===== src/rtl/dd_pkg.sv =====
// Shared widths, types and FSM encoding for the weight-RAM sweep reader.
package dd_pkg;

  localparam int DATA_W  = 10;
  localparam int ADDR_W  = 7;
  localparam int N_WORDS = 65;
  // Full signed product plus enough headroom for N_WORDS additions.
  localparam int ACC_W   = 2 * DATA_W + $clog2(N_WORDS);
  localparam int PROD_W  = 2 * DATA_W;

  typedef logic signed [DATA_W-1:0] weight_t;
  typedef logic signed [PROD_W-1:0] prod_t;
  typedef logic signed [ACC_W-1:0]  acc_t;

  typedef enum logic [1:0] {
    IDLE  = 2'd0,
    FETCH = 2'd1,
    DRAIN = 2'd2,
    DONE  = 2'd3
  } state_t;

endpackage


===== src/rtl/mac_unit.sv =====
// Signed multiply-accumulate with synchronous clear; sum_next exposes the
// accumulator value including the product currently on the inputs.
module mac_unit
  import dd_pkg::*;
(
  input  logic    clk,
  input  logic    srst,
  input  logic    clear,
  input  logic    en,
  input  weight_t a,
  input  weight_t b,
  output acc_t    sum_next
);

  prod_t prod;
  acc_t  acc_reg;

  // Widen before multiplying so the full signed product is kept.
  assign prod     = prod_t'(a) * prod_t'(b);
  assign sum_next = acc_reg + acc_t'(prod);

  always_ff @(posedge clk) begin
    if (srst || clear) begin
      acc_reg <= '0;
    end else if (en) begin
      acc_reg <= sum_next;
    end
  end

endmodule


===== src/rtl/weight_sweep_reader.sv =====
// Sweeps the weight RAM and feature buffer once per start and emits the signed
// dot product. Define WEIGHT_SWEEP_RELU_EN to clamp negative results to zero.
module weight_sweep_reader
  import dd_pkg::*;
(
  input  logic              Clock,
  input  logic              Rst,
  input  logic              start,
  output logic [ADDR_W-1:0] ramAddr,
  output logic              ramRe,
  input  weight_t           ramData,
  output logic [ADDR_W-1:0] featAddr,
  input  weight_t           featData,
  output logic              busy,
  output logic              done,
  output acc_t              result
);

  localparam logic [ADDR_W-1:0] PENULT_ADDR = ADDR_W'(N_WORDS - 2);

  state_t            state_reg;
  logic [ADDR_W-1:0] addr_reg;
  logic              re_reg;
  logic              valid_reg;
  logic              busy_reg;
  logic              done_reg;
  acc_t              result_reg;
  acc_t              sum_next;
  logic              sweep_go;

  function automatic acc_t finalize(acc_t s);
`ifdef WEIGHT_SWEEP_RELU_EN
    return s[ACC_W-1] ? '0 : s;
`else
    return s;
`endif
  endfunction

  assign sweep_go = (state_reg == IDLE) && start;

  mac_unit u_mac (
    .clk      (Clock),
    .srst     (Rst),
    .clear    (sweep_go),
    .en       (valid_reg),
    .a        (ramData),
    .b        (featData),
    .sum_next (sum_next)
  );

  // FETCH issues addresses 0..N-2, DRAIN issues the last one, DONE waits for
  // its data and folds it straight into the registered result.
  always_ff @(posedge Clock) begin
    if (Rst) begin
      state_reg  <= IDLE;
      addr_reg   <= '0;
      re_reg     <= 1'b0;
      valid_reg  <= 1'b0;
      busy_reg   <= 1'b0;
      done_reg   <= 1'b0;
      result_reg <= '0;
    end else begin
      done_reg  <= 1'b0;
      valid_reg <= re_reg;
      case (state_reg)
        IDLE: begin
          if (start) begin
            state_reg <= FETCH;
            addr_reg  <= '0;
            re_reg    <= 1'b1;
            busy_reg  <= 1'b1;
          end
        end
        FETCH: begin
          addr_reg <= addr_reg + ADDR_W'(1);
          if (addr_reg == PENULT_ADDR) begin
            state_reg <= DRAIN;
          end
        end
        DRAIN: begin
          re_reg    <= 1'b0;
          state_reg <= DONE;
        end
        DONE: begin
          result_reg <= finalize(sum_next);
          done_reg   <= 1'b1;
          busy_reg   <= 1'b0;
          state_reg  <= IDLE;
        end
        default: state_reg <= IDLE;
      endcase
    end
  end

  assign ramAddr  = addr_reg;
  assign featAddr = addr_reg;
  assign ramRe    = re_reg;
  assign busy     = busy_reg;
  assign done     = done_reg;
  assign result   = result_reg;

endmodule


===== config.mk =====
export PLATFORM = ihp-sg13g2
export DESIGN_NAME = weight_sweep_reader
export DESIGN_NICKNAME = d
export VERILOG_FILES = /design/src/rtl/dd_pkg.sv /design/src/rtl/mac_unit.sv /design/src/rtl/weight_sweep_reader.sv
export SDC_FILE = /design/constraint.sdc
export NUM_CORES = 1
export LEC_CHECK = 0
export ABC_AREA = 1
export BUFFER_PORTS_ARGS = -buffer_cell sg13g2_buf_4
export CORE_MARGIN = 18
export CORE_UTILIZATION = 40
export DETAILED_ROUTE_END_ITERATION = 16
export MAX_ROUTING_LAYER = Metal4
export SLEW_MARGIN = 10
export SYNTH_ARGS = -nofsm -noshare
export SYNTH_HDL_FRONTEND = slang
export SYNTH_SLANG_ARGS = --single-unit

===== constraint.sdc =====
create_clock -name Clock -period 4.5 [get_ports Clock]
set_clock_uncertainty 0.05 [all_clocks]
set_input_delay 0.9 -clock Clock [delete_from_list [all_inputs] [get_ports Clock]]
set_output_delay 0.9 -clock Clock [all_outputs]
set_load 0.01 [all_outputs]

## After elaboration in Yosys (flattened, before gate mapping)

Index checks and enable logic that the tools add are counted.

| word-level totals | value |
|---|---|
| register bits after elaboration | 67 |
| bits of input ports | 23 |
| word-level logic and storage cells | 36 |

| cells by class | value |
|---|---|
| $add $sub $neg | 2 |
| multipliers | 1 |
| equality and inequality tests | 6 |
| mux-type cells | 9 |
| reductions and logical operators | 10 |

Operator list:

| cell | number |
|---|---|
| adder 27 x 20 -> 27 bit | 1 |
| multiplier 10 x 10 -> 20 bit | 1 |
| one-hot mux 7 bit (2 select lines) | 1 |
| one-hot mux 2 bit (4 select lines) | 1 |
| AND reduction 2 bit | 4 |
| adder 7 x 1 -> 7 bit (second input constant) | 1 |
| equality test 7 x 6 -> 1 bit (second input constant) | 1 |
| 2-to-1 mux 7 bit | 1 |
| nonzero test 2 bit | 3 |
| equality test 2 bit (second input constant) | 2 |
| 2-to-1 mux 2 bit | 2 |
| inequality test 2 bit (second input constant) | 2 |
| one-hot mux 1 bit (2 select lines) | 2 |
| equality test 2 x 1 -> 1 bit (second input constant) | 1 |
| logical NOT 2 bit | 1 |
| 2-to-1 mux 1 bit | 2 |
| logical AND 1 bit | 1 |
| logical OR 1 bit | 1 |

## Logic depth before layout (Yosys ltp)

Gate-level depths: netlist of run 1.

| logic depth | value |
|---|---|
| word-level depth | 3 |
| gate-level depth with buffers | 43 |

## Modules after synthesis

From an unflattened synthesis of run 1, not the netlist that was laid out.

| unflattened totals | value |
|---|---|
| cells, all modules | 1406 |
| area, all modules | 16080.8 µm² |

Modules (own cells, without submodules):

| module | times used | cells an instance | area an instance (µm²) |
|---|---|---|---|
| mac_unit | 1 | 1212 | 12907.4 |
| weight_sweep_reader | 1 | 194 | 3173.4 |

## Least setup slack after synthesis of run 1

No wires, ideal clock.

| path | value |
|---|---|
| path type | input to register |
| start | in ramData[0] |
| end | reg result_reg[25] (netlist: result[25]) |
| library setup time | 0.122 ns |
| arrival | 3.761 ns |
| data required time | 4.328 ns |
| path slack | 0.568 ns |
| stages | 38 |
| path buffers | 1 |
| cell sequence | buf_4 nand2_1 xnor2_1 xnor2_1 nand2_1 xnor2_1 xnor2_1 nand2b_1 nand2_1 xnor2_1 xor2_1 nor2_1 a21oi_1 inv_1 nand2_2 nand2_2 nand3_1 nand2_2 (+2 left out) nand3_1 nand2_2 inv_2 o21ai_1 nand4_1 nand2_2 nand2_2 nand2_2 nand3_1 nand2_2 nand2_2 nand2_2 nand3_1 nand2_2 nand2_1 nand2_2 nand2_2 a21oi_2 |

| between the ends | value |
|---|---|
| word-level cells in the longest chain between the ends | 2 |

RTL lines:

| item | RTL line | source |
|---|---|---|
| start: declaration | weight_sweep_reader.sv:11 | `input weight_t ramData,` |
| multiplier 10 x 10 -> 20 bit | mac_unit.sv:19 | `assign prod = prod_t'(a) * prod_t'(b);` |
| adder 27 x 20 -> 27 bit | mac_unit.sv:20 | `assign sum_next = acc_reg + acc_t'(prod);` |
| end signal: assignment | weight_sweep_reader.sv:85 | `result_reg <= finalize(sum_next);` |
| end: declaration | weight_sweep_reader.sv:27 | `acc_t result_reg;` |

Every way passes these cells.
A chain may end at the register's enable or synchronous reset.

## Worst setup path after layout of run 1

| path | value |
|---|---|
| start | in ramData[1] |
| end | reg u_mac.acc_reg[25] |

| between the ends | value |
|---|---|
| word-level cells in the longest chain between the ends | 2 |

RTL lines:

| item | RTL line | source |
|---|---|---|
| multiplier 10 x 10 -> 20 bit | mac_unit.sv:19 |  |
| adder 27 x 20 -> 27 bit | mac_unit.sv:20 |  |
| end signal: assignment | mac_unit.sv:26 | `acc_reg <= sum_next;` |
| end: declaration | mac_unit.sv:16 | `acc_t acc_reg;` |

Every way passes these cells.

==> metrics, run 1 <==
Cells after Synth=1,349; min cycle time layout=between 4 and 5 ns; Clock Root Buffer=buf_8; ant diodes=0; Req. time, crit path=4.62 ns; period utilization=between 90% and 100%; CP Class=primary input to flip-flop; Area contributors post-synth=dfrbpq_1 21%, xnor2_1 17%, nand2_1 11%, xor2_1 7.9%, a21oi_1 6.3%; failing checks=max-fanout violations; sequential fraction of the synthesis area=20.9%; largest net degree at the start of global routing=17; vias in the first global route=around 8,200; pins over their fanout limit=1; CTS max path bufs=2; worst-path fanout max=8; Hold WC Path Type=flip-flop to flip-flop; Initial DRC Count=353; flops & latches, synth=67; fin util=46.2%; Post-DRT Antenna Nets=0; # setup viols final=0; RePlAce Congestion=approximately 0.62; routed wire length=29,500 µm; Max VDD drop=6.49 mV; largest area contributor in the netlist=dfrbpq_1; clock slew at reported path FFs=0.03 ns; total core area=38,900 µm²; CTS tree=done; io pins=67; Startpoint Class=primary input; Port Buffers=66; synthesized area=15,700 µm²; full die area=54,900 µm²; DR vias/cell=5.32; worst-margin pin slew=0.403 ns; Mean Syn Cell Area=11.7 µm²; setup_tns=0 ns; first-pass detailed-route iteration total=5; latest clock arrival within the worst-skew pair=0.29 ns; FF-to-FF path depth=36; H-tree Lvls=4; global-route wire length before repair=about 50,000 µm; Detailed Place HPWL=24,900 µm; WL per Instance=19.1 µm; hold depth=1; max cap viols=0; Max Fclk=238 MHz; final net count=1,553; initial antenna violation count=0; gr usage total=10.1%; WP data arrival=about 4.3 ns; critical path's largest stage delay=0.20 ns; FP Rows=52; CP max-delay cell=xor2_1; starting density of the core=40.4%; Slew Viols, Final=0; Sink Count=67; Ys Warns=1; PwrDens=248 nW/µm²; Tot Pwr=4440 µW; CTS Hold Bufs=0; Leak=about 1.4 µW; relative max-transition margin=between 80% and 90%; DIE WIDTH=234 µm; commonest non-fill, non-tap cell in the layout=nand2_1; Tap Count=0; final hold vios=0; routed via count=8,203; most frequent cells in the layout=233 x nand2_1, 181 x xnor2_1, 153 x inv_1; share of layout cells above drive strength 1=9.86%; Synth top area share=between 20% and 30%; TritonCTS Buffers=17; Critical Path Sink Type=flip-flop; Most common cell on crit path=nand2_2; drt drc=0; status=complete, but fails checks; synth-to-layout area growth=14.2%; die height=between 200 and 250 µm; Netlist cell types=31; grt total ovfl=0
[routing by layer]
layer / vias to the layer above / routed length [µm] / track usage, %
Metal1: 4575 / - / -
Metal2: 3538 / 16700 / 18.6
Metal3: 90 / 12100 / 11.2
Metal4: 0 / 663 / 0.255
Metal5: - / 0 / -
[Yosys cell counts]
| cell type | n |
|---|---|
| a22oi_1 | 8 |
| o21ai_1 | 84 |
| dfrbpq_1 | 67 |
| nand3_1 | 54 |
| or2_2 | 3 |
| inv_2 | 6 |
| nor3_1 | 11 |
| nor2b_1 | 63 |
| a21oi_2 | 5 |
| buf_1 | 25 |
| inv_1 | 140 |
| xnor2_1 | 181 |
| buf_8 | 10 |
| buf_4 | 5 |
| buf_16 | 3 |
| nand2b_2 | 1 |
| tiehi | 1 |
| nand2_2 | 42 |
| a21oi_1 | 109 |
| and2_1 | 30 |
| xor2_1 | 86 |
| a221oi_1 | 2 |
| nor2_1 | 100 |
| nor2_2 | 2 |
| buf_2 | 6 |
| nand2_1 | 236 |
| nor4_1 | 1 |
| a21o_1 | 27 |
| or2_1 | 4 |
| nand2b_1 | 35 |
| nand4_1 | 2 |
[kinds of logic (layout without fill, tap and decap cells)]
kind of cell	count (synthesis)	after routing	synth area share (%)
compound gates	235	235	14.5
simple gates	584	584	30.4
buf+inv	195	321	9.45
flops	67	67	20.9
xor+xnor	267	267	24.7
other cells	1	67	0.0462
[power by group]
group / switching (µW) / total, µW / internal [µW]
sequential: 24.8 / 900 / 876
combinational: 1630 / 2780 / 1140
clock: 225 / 765 / 540
total: 1880 / 4440 / 2560
[worst max-delay path: cells and delay by family]
family                 cells  cell delay (ns)
buffers and inverters      6             0.40
XOR/XNOR                   9             1.33
AO/OA/AOI/OAI              2             0.18
AND/OR/NAND/NOR           21             1.52
[final timing paths]
check / startpoint / to / slack [ns]
setup / recovery: ramData[1] / u_mac.acc_reg[25]$_SDFFE_PP0P_ / 0.30
hold / removal: ramRe$_SDFFE_PP0P_ / valid_reg$_SDFF_PP0_ / 0.24
setup reg to reg: u_mac.acc_reg[3]$_SDFFE_PP0P_ / u_mac.acc_reg[25]$_SDFFE_PP0P_ / 1.02
hold reg to reg: ramRe$_SDFFE_PP0P_ / valid_reg$_SDFF_PP0_ / 0.24
[repair_timing]
action / 4_1_cts / 5_1_grt
resized for setup: 0 / 14
setup endpoints to repair: 0 / 6
setup buffers: 0 / 23
[cell type report]
class / count / area, µm²
tie cells: 67 / 486
repair buffers: 145 / 1580
clock buffers: 17 / 749
inverters: 146 / 806
multi-input cells: 1086 / 11000
fillers: 2481 / 20900
clock inverters: 13 / 70.8
flip-flops and latches: 67 / 3280
[stage by stage]
| step | setup slack [ns] | instances | area, µm² | hold WS, ns |
|---|---|---|---|---|
| final | 0.297 | 1541 | 17900 | 0.245 |
| after CTS | 0.338 | 1518 | 17700 | 0.246 |
| after detailed placement | 0.0511 | 1488 | 16900 | 0.237 |
| after global routing | -0.0665 | 1541 | 17900 | 0.255 |
| after global placement | 0.151 | 1488 | 16900 | 0.227 |
| after floorplan | 0.568 | 1415 | 16200 | 0.243 |
(Power assumes the default switching activity.)
==> run 2, diff against run 1 <==
--- a/config.mk
+++ b/config.mk
@@ -10,7 +10,6 @@
 export CORE_MARGIN = 18
 export CORE_UTILIZATION = 40
 export DETAILED_ROUTE_END_ITERATION = 16
-export MAX_ROUTING_LAYER = Metal4
 export SLEW_MARGIN = 10
 export SYNTH_ARGS = -nofsm -noshare
 export SYNTH_HDL_FRONTEND = slang
==> metrics, run 2 (same netlist as run 1, synthesis figures left out) <==
hold depth=1; commonest non-fill, non-tap cell in the layout=nand2_1; Tap Count=0; CP max-delay cell=xor2_1; fin area=around 18,000 µm²; Leak=1.39 µW; routed via count=8,204; share of layout cells above drive strength 1=between 9 and 10%; # setup viols final=0; Initial DRC Count=between 400 and 500; global routing usage on Metal4=less than 1%; grt total ovfl=0; Slew Viols, Final=0; non-filler instance count after layout=about 1,500; full die area=54,900 µm²; io pins=67; worst setup margin=0.300 ns; Startpoint Class=primary input; most frequent cells in the layout=233 x nand2_1, 181 x xnor2_1, 153 x inv_1; fin util=46.2%; final hold vios=0; dpl ws=approximately 0.051 ns; GR Layer Usage Metal2=18.5%; min cycle time layout=4.20 ns; gr usage total=7.29%; total core area=38,900 µm²; CTS max path bufs=2; starting density of the core=40.4%; CTS tree=done; Inst Count DP=1,488; drt drc=0; Max Fclk=roughly 240 MHz; multi-input logic area=11,000 µm²; initial antenna violation count=0; period utilization=between 90% and 100%; Clock Root Buffer=buf_8; TritonCTS Buffers=17; Req. time, crit path=around 4.6 ns; Critical Path Sink Type=flip-flop; CP Class=primary input to flip-flop; DR vias/cell=between 5 and 6; Hold WC Path Type=flip-flop to flip-flop; largest net degree at the start of global routing=17; DP Area=16,900 µm²; vias in the first global route=8,133; synth-to-layout area growth=14.2%; WL per Instance=about 19 µm; critical path's largest stage delay=approximately 0.17 ns; clock slew at reported path FFs=0.03 ns; FP Rows=52; WP data arrival=4.32 ns; final net count=1,553; max cap viols=0; CTS Hold Bufs=0; routed wire length=29,500 µm; GRT busiest layer=Metal2; worst-margin pin slew=approximately 0.4 ns; PwrDens=247 nW/µm²; pins over their fanout limit=1; worst-path fanout max=8; relative max-transition margin=84.1%; RePlAce Congestion=0.496; first-pass detailed-route iteration total=5; Sink Count=between 60 and 70; latest clock arrival within the worst-skew pair=about 0.29 ns; Post-DRT Antenna Nets=0; Max VDD drop=6.50 mV; die height=between 200 and 250 µm; Detailed Place HPWL=24,900 µm; status=complete, but fails checks; Metal3 Use GR=11.2%; H-tree Lvls=4; global-route wire length before repair=48,500 µm; Most common cell on crit path=nand2_2; DIE WIDTH=234 µm; FF-to-FF path depth=36; Port Buffers=66; failing checks=max-fanout violations; Reg area=~3300 µm²; ant diodes=0; fill cell count=2,481
[run 2: worst max-delay path, delay by kind of cell]
family                 cells  cell delay (ns)
XOR/XNOR                   9             1.32
buffers and inverters      7             0.54
AO/OA/AOI/OAI              4             0.42
AND/OR/NAND/NOR           16             1.14
[run 2: cell type report]
type,instances,area share (%)
clock inverter,13,0.394
timing repair buffer,145,8.81
clock buffer,17,4.18
inverter,146,4.49
multi-input combinational,1086,61.1
sequential,67,18.3
tie,67,2.71
[run 2: report_power, final]
| group | switching (µW) | internal (µW) |
|---|---|---|
| clock | 225 | 540 |
| combinational | 1630 | 1140 |
| sequential | 24.5 | 876 |
| total | 1880 | 2560 |
[run 2: timing repair]
action	4_1_cts	5_1_grt
resized for setup	0	14
endpoints found under the setup margin	0	6
setup buffers	0	23
[run 2: routing by layer]
metal / routed length [µm] / vias to the layer above / part of all wire, %
Metal1: - / 4572 / -
Metal2: 16700 / 3527 / 56
Metal3: 12100 / 103 / 41
Metal4: 685 / 2 / 2.3
Metal5: 20 / - / 0.068
[run 2: path summary, 6_finish.rpt]
| path | startpoint | to | slack [ns] |
|---|---|---|---|
| max reg2reg | u_mac.acc_reg[3]$_SDFFE_PP0P_ | u_mac.acc_reg[25]$_SDFFE_PP0P_ | 1.04 |
| max | ramData[1] | u_mac.acc_reg[25]$_SDFFE_PP0P_ | 0.30 |
| min reg2reg | ramRe$_SDFFE_PP0P_ | valid_reg$_SDFF_PP0_ | 0.24 |
| min | ramRe$_SDFFE_PP0P_ | valid_reg$_SDFF_PP0_ | 0.24 |
[run 2: metrics by stage]
stage / TNS, ns / hold slack (ns) / power (µW)
floorplan: 0 / 0.243 / 3060
global placement: 0 / 0.227 / 3580
detailed placement: 0 / 0.237 / 3600
CTS: 0 / 0.246 / 4400
global route: -0.199 / 0.254 / 4810
finish: 0 / 0.245 / 4430
==> run 3, diff against run 2 <==
--- a/config.mk
+++ b/config.mk
@@ -7,7 +7,6 @@
 export LEC_CHECK = 0
 export ABC_AREA = 1
 export BUFFER_PORTS_ARGS = -buffer_cell sg13g2_buf_4
-export CORE_MARGIN = 18
 export CORE_UTILIZATION = 40
 export DETAILED_ROUTE_END_ITERATION = 16
 export SLEW_MARGIN = 10
==> metrics, run 3 (same netlist as run 1, synthesis figures left out) <==
WP data arrival=about 4.5 ns; drt drc=0; clock slew at reported path FFs=0.03 ns; Detailed Place HPWL=around 25,000 µm; Critical Path Sink Type=flip-flop; FF-to-FF path depth=37; Worst Setup EP=result[11]$_SDFFE_PP0P_; latest clock arrival within the worst-skew pair=0.29 ns; worst-margin pin slew=0.305 ns; vias in the first global route=slightly above 8,000; CTS max path bufs=2; CP Class=primary input to flip-flop; synth-to-layout area growth=15.8%; worst r2r dst=result[11]$_SDFFE_PP0P_; Cell Int Power=~2600 µW; worst-path fanout max=8; largest net degree at the start of global routing=17; final hold vios=0; Tap Count=0; Startpoint Class=primary input; pins over their fanout limit=1; Metal3 Use GR=11.0%; Most common cell on crit path=buf_1; ant diodes=0; Slew Viols, Final=0; die height=roughly 230 µm; DR vias/cell=5.34; CP max-delay cell=xnor2_1; Critical R2R Launch=u_mac.acc_reg[3]$_SDFFE_PP0P_; min cycle time layout=4.36 ns; GR Layer Usage Metal2=19.3%; global routing usage on Metal4=0.0481%; reg2reg setup slack=0.98 ns; Clock Root Buffer=buf_8; failing checks=max-fanout violations; dpl ws=0.0436 ns; Clk pwr share=16.9%; Req. time, crit path=4.60 ns; worst setup margin=between 0.1 and 0.15 ns; relative max-transition margin=87.8%; Tot Pwr=around 4500 µW; Port Buffers=66; PwrDens=~250 nW/µm²; Switching Share=42.5%; TritonCTS Buffers=17; period utilization=96.9%; critical path's largest stage delay=approximately 0.18 ns; final net count=1,577; starting density of the core=between 40% and 50%; RePlAce Congestion=0.505; FP Rows=52; Hold WC Path Type=flip-flop to flip-flop; max cap viols=0; global-route wire length before repair=49,100 µm; grt total ovfl=0; Max Fclk=229 MHz; GRT busiest layer=Metal2; # setup viols final=0; io pins=67; most frequent cells in the layout=225 x nand2_1, 181 x xnor2_1, 151 x inv_1; Max VDD drop=about 13 mV; gr usage total=7.36%; DIE WIDTH=around 230 µm; commonest non-fill, non-tap cell in the layout=nand2_1; hold path startpoint=result[18]$_SDFFE_PP0P_; Critical Path Source=ramData[3]; Sink Count=67; CTS tree=done; Leak=1.38 µW; routed via count=8,351; sequential share of power=between 20% and 30%; status=complete, but fails checks; H-tree Lvls=4; CTS Hold Bufs=0; share of layout cells above drive strength 1=11.1%; routed wire length=between 20,000 and 30,000 µm; initial antenna violation count=0; WL per Instance=19.1 µm; Post-DRT Antenna Nets=0; Initial DRC Count=364; combinational share of power=between 60 and 70%; total core area=38,900 µm²; full die area=between 50,000 and 60,000 µm²; switching pwr=~1900 µW; first-pass detailed-route iteration total=4
==> run 3: cell count changes in the layout (fill, tap and decap cells not counted), sizes merged <==
cell / previous run / this run
buf: 162 / 186
==> run 3: how the worst min path moves through the flow <==
stage                              end  cells after the start  slack (ns)
2_1_floorplan     valid_reg$_SDFF_PP0_                      1        0.24
3_3_place_gp   result[10]$_SDFFE_PP0P_                      2        0.23
3_5_place_dp   result[24]$_SDFFE_PP0P_                      2        0.24
4_1_cts        result[18]$_SDFFE_PP0P_                      2        0.25
5_1_grt        result[17]$_SDFFE_PP0P_                      2        0.27
6_report       result[18]$_SDFFE_PP0P_                      2        0.24
==> run 3: what timing repair did <==
| item | in CTS | in global routing |
|---|---|---|
| endpoints found under the setup margin | 0 | 5 |
| setup buffers | 0 | 49 |
| resized for setup | 0 | 31 |
==> run 3: layout make-up <==
class | count | area (µm²)
Clock buffer | 17 | 749
Clock inverter | 13 | 70.8
Fill cell | 2421 | 20700
Inverter | 146 | 809
Multi-Input combinational cell | 1086 | 11000
Sequential cell | 67 | 3280
Tie cell | 67 | 486
Timing Repair Buffer | 169 | 1760
==> run 3: critical path, delay by kind of cell <==
family	cells	cell delay, ns
buffers and inverters	20	1.47
xor gates and xnor gates	9	1.30
and+or+nand+nor	8	0.62
AOI/OAI and AO/OA	2	0.19
==> run 3: routing by layer <==
layer / up-vias / wire length, µm
Metal1: 4619 / -
Metal2: 3621 / 17200
Metal3: 111 / 12100
Metal4: 0 / 704
Metal5: - / 0
==> run 3: through the flow <==
| stage | hold slack (ns) | util, % | area [µm²] | cells | TNS (ns) |
|---|---|---|---|---|---|
| after global routing | 0.268 | 46.8 | 18200 | 1565 | -0.401 |
| after floorplan | 0.243 | - | 16200 | 1415 | 0 |
| after global placement | 0.234 | 43.4 | 16900 | 1486 | 0 |
| after CTS | 0.247 | 45.5 | 17700 | 1516 | 0 |
| after detailed placement | 0.237 | 43.4 | 16900 | 1486 | 0 |
| final | 0.243 | 46.8 | 18200 | 1565 | 0 |
==> run 3: power by group through the flow <==
stage                     clock [µW]  sequential (µW)  combinational [µW]
after detailed placement           0              911                2670
after global placement             0              910                2650
final                            758              903                2820
after global routing             796              907                3150
after floorplan                    0              904                2150
after CTS                        769              904                2710
